### src/rtl/micro_sequencer_pkg.sv
// micro_sequencer_pkg: condition encodings and PSR bit positions for the ARC micro-sequencer
package micro_sequencer_pkg;
  localparam int COND_NEXT   = 0;
  localparam int COND_JN     = 1;
  localparam int COND_JZ     = 2;
  localparam int COND_JC     = 3;
  localparam int COND_JV     = 4;
  localparam int COND_JIR13  = 5;
  localparam int COND_JUMP   = 6;
  localparam int COND_DECODE = 7;
  localparam int COND_CALL   = 8;
  localparam int COND_RET    = 9;
  localparam int COND_WAIT   = 10;
  localparam int COND_JNZ    = 11;
  localparam int PSR_N = 3;
  localparam int PSR_Z = 2;
  localparam int PSR_V = 1;
  localparam int PSR_C = 0;
endpackage

### src/rtl/micro_stack.sv
// micro_stack: parametrised LIFO holding micro-return addresses, with full/empty flags
module micro_stack #(
  parameter int WIDTH = 11,
  parameter int DEPTH = 4
) (
  input  logic             clk,
  input  logic             rst,
  input  logic             push,
  input  logic             pop,
  input  logic [WIDTH-1:0] pushData,
  output logic [WIDTH-1:0] topData,
  output logic             full,
  output logic             empty
);
  localparam int PW = $clog2(DEPTH + 1);
  logic [WIDTH-1:0] mem [2**PW];
  logic [PW-1:0] ptr;
  logic [PW-1:0] topIdx;
  assign full = ptr == PW'(DEPTH);
  assign empty = ptr == '0;
  assign topIdx = ptr - 1'b1;
  assign topData = mem[topIdx];
  always_ff @(posedge clk) begin
    if (rst) ptr <= '0;
    else if (push && !full) ptr <= ptr + 1'b1;
    else if (pop && !empty) ptr <= ptr - 1'b1;
  end
  always_ff @(posedge clk)
    if (!rst && push && !full) mem[ptr] <= pushData;
endmodule

### src/rtl/micro_sequencer.sv
// micro_sequencer: next control-store address select (next/jump/decode/call/ret/wait).
// Define MICRO_SEQUENCER_STACK_EN to build the micro-return stack; otherwise CALL=JUMP, RET=NEXT.
module micro_sequencer
  import micro_sequencer_pkg::*;
#(
  parameter int DATAWIDTH_ADDRESS   = 11,
  parameter int DATAWIDTH_DECODEROP = 8,
  parameter int DATAWIDTH_COND      = 4,
  parameter int STACK_DEPTH         = 4,
  parameter int RESET_ADDRESS       = 0
) (
  input  logic                           MICRO_SEQUENCER_CLOCK_50,
  input  logic                           MICRO_SEQUENCER_ResetInHigh_In,
  input  logic [DATAWIDTH_COND-1:0]      MICRO_SEQUENCER_Condition_InBus,
  input  logic [DATAWIDTH_ADDRESS-1:0]   MICRO_SEQUENCER_JumpAddress_InBus,
  input  logic [DATAWIDTH_DECODEROP-1:0] MICRO_SEQUENCER_DecodeOp_InBus,
  input  logic                           MICRO_SEQUENCER_IR13_In,
  input  logic [3:0]                     MICRO_SEQUENCER_Psr_InBus,
  input  logic                           MICRO_SEQUENCER_ACK_In,
  output logic [DATAWIDTH_ADDRESS-1:0]   MICRO_SEQUENCER_CSAddress_OutBus,
  output logic                           MICRO_SEQUENCER_Stall_Out,
  output logic                           MICRO_SEQUENCER_StackError_Out
);
  localparam logic [DATAWIDTH_ADDRESS-1:0] RST_ADDR = DATAWIDTH_ADDRESS'(RESET_ADDRESS);
  logic [DATAWIDTH_ADDRESS-1:0] csReg, incAddr, decodeAddr, retAddr, nextAddr;
  logic [3:0] psr;
  logic isWait, isCall, isRet, isDecode, jumpTaken, stackErr;
  int cond;
  assign cond = int'(MICRO_SEQUENCER_Condition_InBus);
  assign psr = MICRO_SEQUENCER_Psr_InBus;
  always_comb begin
    incAddr = csReg + 1'b1;
    decodeAddr = (DATAWIDTH_ADDRESS'(1) << (DATAWIDTH_ADDRESS - 1))
               | (DATAWIDTH_ADDRESS'(MICRO_SEQUENCER_DecodeOp_InBus) << 2);
    isWait = cond == COND_WAIT;
    isCall = cond == COND_CALL;
    isRet = cond == COND_RET;
    isDecode = cond == COND_DECODE;
    jumpTaken = (cond == COND_JN && psr[PSR_N]) || (cond == COND_JZ && psr[PSR_Z])
             || (cond == COND_JC && psr[PSR_C]) || (cond == COND_JV && psr[PSR_V])
             || (cond == COND_JIR13 && MICRO_SEQUENCER_IR13_In) || cond == COND_JUMP
             || (cond == COND_JNZ && !psr[PSR_Z]);
    nextAddr = isWait ? (MICRO_SEQUENCER_ACK_In ? incAddr : csReg)
             : (jumpTaken || isCall) ? MICRO_SEQUENCER_JumpAddress_InBus
             : isDecode ? decodeAddr
             : isRet ? retAddr : incAddr;
  end
`ifdef MICRO_SEQUENCER_STACK_EN
  logic [DATAWIDTH_ADDRESS-1:0] topData;
  logic full, empty;
  micro_stack #(.WIDTH(DATAWIDTH_ADDRESS), .DEPTH(STACK_DEPTH)) stack (
    .clk(MICRO_SEQUENCER_CLOCK_50),
    .rst(MICRO_SEQUENCER_ResetInHigh_In),
    .push(isCall),
    .pop(isRet),
    .pushData(incAddr),
    .topData(topData),
    .full(full),
    .empty(empty)
  );
  assign retAddr = empty ? RST_ADDR : topData;
  always_ff @(posedge MICRO_SEQUENCER_CLOCK_50) begin
    if (MICRO_SEQUENCER_ResetInHigh_In) stackErr <= 1'b0;
    else if ((isCall && full) || (isRet && empty)) stackErr <= 1'b1;
  end
`else
  assign retAddr = incAddr;
  assign stackErr = 1'b0;
`endif
  always_ff @(posedge MICRO_SEQUENCER_CLOCK_50) begin
    if (MICRO_SEQUENCER_ResetInHigh_In) csReg <= RST_ADDR;
    else csReg <= nextAddr;
  end
  assign MICRO_SEQUENCER_CSAddress_OutBus = csReg;
  assign MICRO_SEQUENCER_Stall_Out = isWait && !MICRO_SEQUENCER_ACK_In && !MICRO_SEQUENCER_ResetInHigh_In;
  assign MICRO_SEQUENCER_StackError_Out = stackErr;
endmodule

### config.mk
export PLATFORM = asap7
export DESIGN_NAME = micro_sequencer
export DESIGN_NICKNAME = d
export VERILOG_FILES = /design/src/rtl/micro_sequencer_pkg.sv /design/src/rtl/micro_stack.sv /design/src/rtl/micro_sequencer.sv
export SDC_FILE = /design/constraint.sdc
export NUM_CORES = 1
export LEC_CHECK = 0
export BUFFER_PORTS_ARGS = -buffer_cell BUFx4_ASAP7_75t_R
export CORE_UTILIZATION = 35
export CORNER = TC
export DETAILED_ROUTE_END_ITERATION = 8
export PLACE_DENSITY = 0.63
export SLEW_MARGIN = 20
export SYNTH_ARGS = -nofsm -noshare
export SYNTH_HDL_FRONTEND = slang
export SYNTH_HIERARCHICAL = 1
export SYNTH_MINIMUM_KEEP_SIZE = 0
export SYNTH_SLANG_ARGS = --single-unit
### constraint.sdc
# times in ps, capacitances in fF
create_clock -name MICRO_SEQUENCER_CLOCK_50 -period 300 [get_ports MICRO_SEQUENCER_CLOCK_50]
set_input_delay 45 -clock MICRO_SEQUENCER_CLOCK_50 [delete_from_list [all_inputs] [get_ports MICRO_SEQUENCER_CLOCK_50]]
set_output_delay 45 -clock MICRO_SEQUENCER_CLOCK_50 [all_outputs]
set_load 5 [all_outputs]
==> impl_metrics.ini, run 1 <==
[status]
status = finished clean

[timing]
clock.fmax_mhz = 3740
fin_crit_sh = 0.892
skew_ps = 2.77
final_max_slew_viol_count = 0
finalSetupViolCount = 0
finalHoldViolCount = 0
grt_setup_unrepaired = false
totalNegativeSetupSlack_ps = 0
period_needed_ps = 268
worst_slew_pin_slew_ps = 70.7
maxSlewHeadroom = 0.779

[clock_network]
holdBufCountCts = 0
cts_root_buf = BUFx2
h-tree-depth = 1
clock_sinks = 11
cts_resized = 0
cts_buffer_depth = 2
cts_made_buffers = 3
path_clk_slew_ps = 24
clk_latency_ps = 42
cts_setup_buffers = 0
cts_tree = done

[setup_path]
critPathKind = flip-flop to flip-flop
startpoint_type = flip-flop
cp_cell_sequence = OR4x1, OR4x1, AND2x2, AO32x1, AO21x1
slowest_stage = DFFHQNx1
critPathRequiredTime_ps = 340
r2r-start = MICRO_SEQUENCER_CSAddress_OutBus[2]
cp.arrival_ps = 307
crit_family = simple AND/OR/NAND/NOR gates
crit_start = MICRO_SEQUENCER_CSAddress_OutBus[2]
worst_path_most_repeated_cell = OR4x1
setup.worst_path.end_class = flip-flop
path_max_fanout = 7
worst-path-buf-inv = 0
critPathMaxStageDelay_ps = 70

[layout]
filler_cell_count = 252
multi_input_area_sq_um = 10.7
seqCellArea_sq_um = 3.21
drive_gt1_frac = 0.461
n_antenna_cell = 0
largest_reg_flops = 11
syn_to_final_growth_pct = 34.9
nNetsFinal = 212

[drt]
wl_um = 397
dr_wl_m4_um = 30
drtIter0Drc = 35
post_drt_wl_per_cell_um = 1.74
viasPerCell = 6.38
final_antenna_net_count = 0
drt-m2-wl_um = 155
drtPass1Iterations = 4
vias = 1454
wl_m3_um = 190
drc = 0

[synthesis]
avgSynthCellArea_sq_um = 0.113
synth.distinct_cells = 30
ys_warn_count = 32
ys_seq_area_frac = 0.204
yosysTopAreaCell = DFFHQNx1
synth_top_area_frac = 0.204
synth-seq-cells = 11
ys_top_cells_by_count = INVx1 (18), AND2x2 (12), DFFHQNx1 (11)
async_flop_share = 0
synth_comb_area_leader = simple AND/OR/NAND/NOR gates
synthSimpleGateAreaFrac = 0.381
synth_xor_area_frac = 0.0409
synthAdderAreaFrac = 0
yosysMostFrequentCell = INVx1
synthFlopType = DFFHQNx1
synth_area_leaders = DFFHQNx1 (20%), AND2x2 (6.7%), OR4x1 (5.8%)
synthCells = 139
syn-cell-area_sq_um = 15.7
synth_compound_area_frac = 0.259
synth_fp_nets = 170

[floorplanning]
die_y_um = 8.70
die-area_sq_um = 75.7
die_width_um = 8.70
coreArea_sq_um = 43.0
ios = 44
start_util = 0.365
num_rows = 24

[flow_run]
max_cap_violations = 0

[power_and_ir_drop]
cellLeakagePower_nw = 19.1
ir_worst_vdd_mv = 1.39
finalPower_mw = 0.170
powerDensity_mw_per_mm2 = 8030

[worst_hold_path]
min_from = MICRO_SEQUENCER_ResetInHigh_In
hold_class = input port to flip-flop

[global_routing]
grt_overflow = 0
grt_pass1_vias = 1469
grt_max_degree = 11
grt_pass1_wl_um = 657
globalRouteTotalUtil = 0.0669

[placement]
gp_congestion = 0.503
dp_hpwl_um = 331
io_buffers = 42
## logic make-up (layout without fill, tap and decap cells)
kind of cell,Yosys count,count (layout)
AO/OA/AOI/OAI,35,35
other,1,1
XOR/XNOR,4,4
flip-flops,11,11
AND/OR/NAND/NOR,61,61
buffers and inverters,27,68
## power by group
group          switching, mW  internal [mW]  total (mW)
Clock                 0.0171         0.0242      0.0413
Sequential           0.00521         0.0505      0.0557
Combinational         0.0331         0.0400      0.0731
Total                 0.0555          0.115       0.170
## cell type report
cell class                 instances  area share
inverter                          18      0.0372
multi-input combinational        100       0.504
timing repair buffer              46       0.219
sequential                        11       0.151
tie                                1     0.00206
tap                               48      0.0661
clock buffer                       4      0.0200
## per-stage QoR
step / hold slack [ps] / cell area (sq um) / util / setup WS [ps] / cells
floorplan: 55.4 / 15.7 / - / 41.3 / 139
global placement: 72.6 / 20.8 / 0.482 / 15.2 / 224
detailed placement: 75.8 / 20.8 / 0.482 / 12.1 / 224
CTS: 34.5 / 21.2 / 0.492 / 32.8 / 228
global route: 36.8 / 21.2 / 0.492 / 28.0 / 228
finish: 33.6 / 21.2 / 0.492 / 32.4 / 228
## cell usage in the layout, fill, tap and decap left out, drive strengths merged, types with 4 or more instances in the layout
| master | synthesis | layout |
|---|---|---|
| AND2 | 12 | 12 |
| AND3 | 7 | 7 |
| AND4 | 6 | 6 |
| AO21 | 9 | 9 |
| AO221 | 4 | 4 |
| AO32 | 4 | 4 |
| BUF | 9 | 50 |
| DFFHQN | 11 | 11 |
| INV | 18 | 18 |
| NAND2 | 6 | 6 |
| OA21 | 5 | 5 |
| OA211 | 6 | 6 |
| OAI21 | 4 | 4 |
| OR2 | 4 | 4 |
| OR3 | 7 | 7 |
| OR4 | 9 | 9 |
## path summary, 6_finish.rpt
kind	to	slack, ps	cells after the start
hold reg to reg	MICRO_SEQUENCER_CSAddress_OutBus[9]	74	2
setup / recovery	MICRO_SEQUENCER_CSAddress_OutBus[10]	32	5
setup reg to reg	MICRO_SEQUENCER_CSAddress_OutBus[10]	32	5
hold / removal	MICRO_SEQUENCER_CSAddress_OutBus[9]	34	3
## metal layers
metal  share of wire  track usage  vias to the layer above
M1                 -            -                      591
M2              0.39        0.143                      754
M3              0.48        0.133                       84
M4             0.076       0.0162                       25
M5             0.053       0.0328                        0
M6                 0            0                        0
M7                 0            0                        -
## worst reg2reg max path, stage by stage (launching register included)
cell and delay [ps]:
DFFHQNx1 70, OR4x1 68, OR4x1 52, AND2x2 24
AO32x1 30, AO21x1 22
No activity file was read; power rests on OpenSTA's default activity.
==> run 2: changes to the inputs <==
Settings changed: CELL_PAD_IN_SITES_DETAIL_PLACEMENT set to 1, CELL_PAD_IN_SITES_GLOBAL_PLACEMENT set to 1, CORE_ASPECT_RATIO set to 1.25, CORE_UTILIZATION 35 to 29, PLACE_DENSITY 0.63 to 0.69.
==> impl_metrics.ini, run 2 (synthesis results as in run 1) <==
[clock_network]
holdBufCountCts = 0
cts_root_buf = BUFx2
cts_buffer_depth = 2
path_clk_slew_ps = 23
clk_latency_ps = 41
cts_made_buffers = 3
clock_sinks = 11
cts_setup_buffers = 0
cts_resized = 0
cts_tree = done
h-tree-depth = 1

[floorplanning]
die_width_um = 8.58
die-area_sq_um = 87.7
die_y_um = 10.2
ios = 44
coreArea_sq_um = 52.9
num_rows = 30
start_util = 0.297

[setup_path]
critPathKind = flip-flop to flip-flop
critPathRequiredTime_ps = 338
startpoint_type = flip-flop
path_max_fanout = 7
cp.arrival_ps = 311
setup.worst_path.end_class = flip-flop

[flow_run]
max_cap_violations = 0

[timing]
skew_ps = 2.65
layout_setup_ws_ps = 26.9
worst_slew_pin_slew_ps = 66.3
final_max_slew_viol_count = 0
finalSetupViolCount = 0
finalHoldViolCount = 0
totalNegativeSetupSlack_ps = 0
maxSlewHeadroom = 0.793
fin_crit_sh = 0.910
grt_setup_unrepaired = false
clock.fmax_mhz = 3660
period_needed_ps = 273

[power_and_ir_drop]
p_int_mw = 0.103
combPwrFrac = 0.457
ir_worst_vdd_mv = 1.04
p_seq_frac = 0.359
cellLeakagePower_nw = 18.7
clkPwrFrac = 0.183
switching_share = 0.342
p_switching_mw = 0.0538
finalPower_mw = 0.157
powerDensity_mw_per_mm2 = 7370

[global_routing]
grt_overflow = 0
grt_pass1_vias = 1523
grt_max_degree = 11
globalRouteTotalUtil = 0.0623
grt_pass1_wl_um = 699

[drt]
final_antenna_net_count = 0
drtPass1Iterations = 2
drc = 0
wl_um = 428
vias = 1448
viasPerCell = 6.06
drtIter0Drc = 39
post_drt_wl_per_cell_um = 1.79

[placement]
io_buffers = 42
pre_cts_slack_ps = 11.9
dp_hpwl_um = 362
dp_cells = 235
gp_congestion = 0.503

[layout]
largest_reg_flops = 11
syn_to_final_growth_pct = 35.7
final_common_cell = BUFx4
n_antenna_cell = 0
filler_cell_count = 364
drive_gt1_frac = 0.458
nNetsFinal = 211
final_cells = 239
final_cell_mix = BUFx4 (42), INVx1 (18), AND2x2 (12), DFFHQNx1 (11)

[status]
status = finished clean

[worst_hold_path]
hold_class = input port to flip-flop
[run 2: cell types whose count changed in the layout (fill, tap and decap cells not counted), sizes merged]
cell  before  now
BUF       50   49
[run 2: per-stage QoR]
| stage | cell area (sq um) | hold slack, ps | util |
|---|---|---|---|
| 3_3_place_gp | 21.0 | 72.5 | 0.397 |
| 4_1_cts | 21.3 | 34.4 | 0.403 |
| 6_report | 21.3 | 34.0 | 0.403 |
| 2_1_floorplan | 15.7 | 55.4 | - |
| 5_1_grt | 21.3 | 34.6 | 0.403 |
| 3_5_place_dp | 21.0 | 72.2 | 0.397 |
[run 2: final cells by class]
type | instances | area, sq um | share of cell area
timing repair buffer | 45 | 4.55 | 0.213
inverter | 18 | 0.787 | 0.0369
tap | 60 | 1.75 | 0.0821
clock buffer | 4 | 0.292 | 0.0137
multi-input combinational | 100 | 10.7 | 0.501
tie | 1 | 0.0437 | 0.00205
sequential | 11 | 3.21 | 0.150
[run 2: path summary, 6_finish.rpt]
kind / slack, ps / cells past startpoint / endpoint / from
min: 34 / 3 / MICRO_SEQUENCER_CSAddress_OutBus[9] / MICRO_SEQUENCER_ResetInHigh_In
max reg2reg: 27 / 5 / MICRO_SEQUENCER_CSAddress_OutBus[10] / MICRO_SEQUENCER_CSAddress_OutBus[1]
max: 27 / 5 / MICRO_SEQUENCER_CSAddress_OutBus[10] / MICRO_SEQUENCER_CSAddress_OutBus[1]
min reg2reg: 73 / 2 / MICRO_SEQUENCER_CSAddress_OutBus[9] / MICRO_SEQUENCER_CSAddress_OutBus[9]
[run 2: critical path, stage by stage, from the launching register on]
cell	delay, ps
DFFHQNx1	74
OR4x1	68
OR4x1	51
AND2x2	24
AO32x1	30
AO21x1	22
[run 2: power by group through the flow]
stage | Clock (mW) | Combinational, mW | Sequential [mW]
after floorplan | 0 | 0.0500 | 0.0576
after CTS | 0.0289 | 0.0724 | 0.0565
after global placement | 0 | 0.0716 | 0.0581
final | 0.0288 | 0.0719 | 0.0565
after detailed placement | 0 | 0.0723 | 0.0582
after global routing | 0.0299 | 0.0751 | 0.0569
[run 2: per-layer routing]
layer  share of wire  wire [um]  global-route usage
M2              0.39        166               0.124
M3              0.49        208               0.131
M4             0.072         31              0.0188
M5             0.049         21              0.0283
M6                 0          0                   0
M7                 0          0                   0
==> run 3: changes to the inputs <==
Settings changed: PLACE_DENSITY 0.69 to not set, PLACE_DENSITY_LB_ADDON set to 0.1.
==> impl_metrics.ini, run 3 (synthesis results as in run 1) <==
[clock_network]
cts_root_buf = BUFx2
cts_made_buffers = 3
cts_resized = 0
clk_latency_ps = 40
clock_sinks = 11
cts_setup_buffers = 0
cts_buffer_depth = 2
path_clk_slew_ps = 23
cts_tree = done
h-tree-depth = 1
holdBufCountCts = 0

[drt]
drtIter0Drc = 28
wl_um = 444
drtPass1Iterations = 4
final_antenna_net_count = 0
drc = 0
viasPerCell = 5.99
post_drt_wl_per_cell_um = 1.84
vias = 1443

[power_and_ir_drop]
clkPwrFrac = 0.181
p_seq_frac = 0.353
combPwrFrac = 0.467
cellLeakagePower_nw = 19.0
switching_share = 0.341
powerDensity_mw_per_mm2 = 7350
p_switching_mw = 0.0538
ir_worst_vdd_mv = 1.10
p_int_mw = 0.104

[layout]
filler_cell_count = 354
final_common_cell = BUFx4
largest_reg_flops = 11
syn_to_final_growth_pct = 36.9
post-route-util = 0.406
n_antenna_cell = 0
final_cells = 241
nNetsFinal = 213
final_cell_mix = BUFx4 (42), INVx1 (18), AND2x2 (12), DFFHQNx1 (11)
drive_gt1_frac = 0.464

[worst_hold_path]
min_from = MICRO_SEQUENCER_ResetInHigh_In
min_delay_path_depth = 3
hold_class = input port to flip-flop
worstHoldEndpoint = MICRO_SEQUENCER_CSAddress_OutBus[9]

[global_routing]
globalRouteTotalUtil = 0.0637
grt_overflow = 0
grt_pass1_wl_um = 708
grt_max_degree = 11
grt_pass1_vias = 1554

[placement]
gp_congestion = 0.516
dp_hpwl_um = 377
io_buffers = 42
dp_cells = 237

[timing]
final_max_slew_viol_count = 0
maxSlewHeadroom = 0.793
period_needed_ps = 270
worst_slew_pin_slew_ps = 66.4
grt_setup_unrepaired = false
fin_crit_sh = 0.901
totalNegativeSetupSlack_ps = 0
finalSetupViolCount = 0
skew_ps = 2.66
clock.fmax_mhz = 3700
finalHoldViolCount = 0

[setup_path]
slowest_stage = DFFHQNx1
critPathKind = flip-flop to flip-flop
worst_path_most_repeated_cell = OR4x1
rrSetupSlack_ps = 30
setup.worst_path.end_class = flip-flop
startpoint_type = flip-flop
rr_endpoint = MICRO_SEQUENCER_CSAddress_OutBus[10]
critPathMaxStageDelay_ps = 70
r2r.worst_path.cells = 5
critPathRequiredTime_ps = 338
cp_cell_sequence = OR4x1, OR4x1, AND2x2, AO32x1, AO21x1
cp.arrival_ps = 308
r2r-start = MICRO_SEQUENCER_CSAddress_OutBus[2]
path_max_fanout = 7

[flow_run]
max_cap_violations = 0

[floorplanning]
die_y_um = 10.2
num_rows = 30
start_util = 0.297
coreArea_sq_um = 52.9
die_width_um = 8.58
ios = 44
die-area_sq_um = 87.7

[status]
status = finished clean
run 3: changes by cell type in the layout (fill, tap and decap cells not counted), sizes merged:
cell	previous run	this run
BUF	49	51
run 3: worst max-delay path: cells and delay by family, from the launching register on:
family	cells	cell delay, ps
simple gates	3	143
flops	1	70
compound gates	2	52
run 3: layout make-up:
cell class	instances	area, sq um	share of cell area
tie cells	1	0.0437	0.00204
well taps	60	1.75	0.0814
repair buffers	47	4.72	0.220
multi-input cells	100	10.7	0.497
flip-flops and latches	11	3.21	0.149
clock buffers	4	0.292	0.0136
inverters	18	0.787	0.0366
run 3: per-layer routing:
layer	wire length, um	track usage
M2	163	0.119
M3	220	0.139
M4	36	0.0216
M5	25	0.0293
M6	0	0
M7	0	0
run 3: power by group through the flow:
stage | Clock (mW) | Combinational, mW | Sequential, mW
finish | 0.0285 | 0.0738 | 0.0557
global route | 0.0305 | 0.0769 | 0.0561
CTS | 0.0289 | 0.0744 | 0.0558
detailed placement | 0 | 0.0742 | 0.0575
global placement | 0 | 0.0735 | 0.0575
floorplan | 0 | 0.0500 | 0.0576
run 3: worst max path at each step:
stage | startpoint | endpoint | slack [ps]
finish | MICRO_SEQUENCER_CSAddress_OutBus[2] | MICRO_SEQUENCER_CSAddress_OutBus[10] | 30
global route | MICRO_SEQUENCER_CSAddress_OutBus[2] | MICRO_SEQUENCER_CSAddress_OutBus[10] | 22
CTS | MICRO_SEQUENCER_CSAddress_OutBus[2] | MICRO_SEQUENCER_CSAddress_OutBus[10] | 30
detailed placement | MICRO_SEQUENCER_Condition_InBus[0] | MICRO_SEQUENCER_CSAddress_OutBus[1] | 19
global placement | MICRO_SEQUENCER_Condition_InBus[0] | MICRO_SEQUENCER_CSAddress_OutBus[1] | 23
floorplan | MICRO_SEQUENCER_CSAddress_OutBus[0] | MICRO_SEQUENCER_CSAddress_OutBus[10] | 41
run 3: through the flow:
stage	power (mW)	instance area [sq um]	hold WS (ps)	worst slack [ps]
floorplan	0.108	15.7	55.4	41.3
global placement	0.131	21.2	72.7	23.4
detailed placement	0.132	21.2	72.6	18.7
CTS	0.159	21.5	34.1	29.8
global route	0.164	21.5	33.2	22.5
finish	0.158	21.5	33.9	29.8
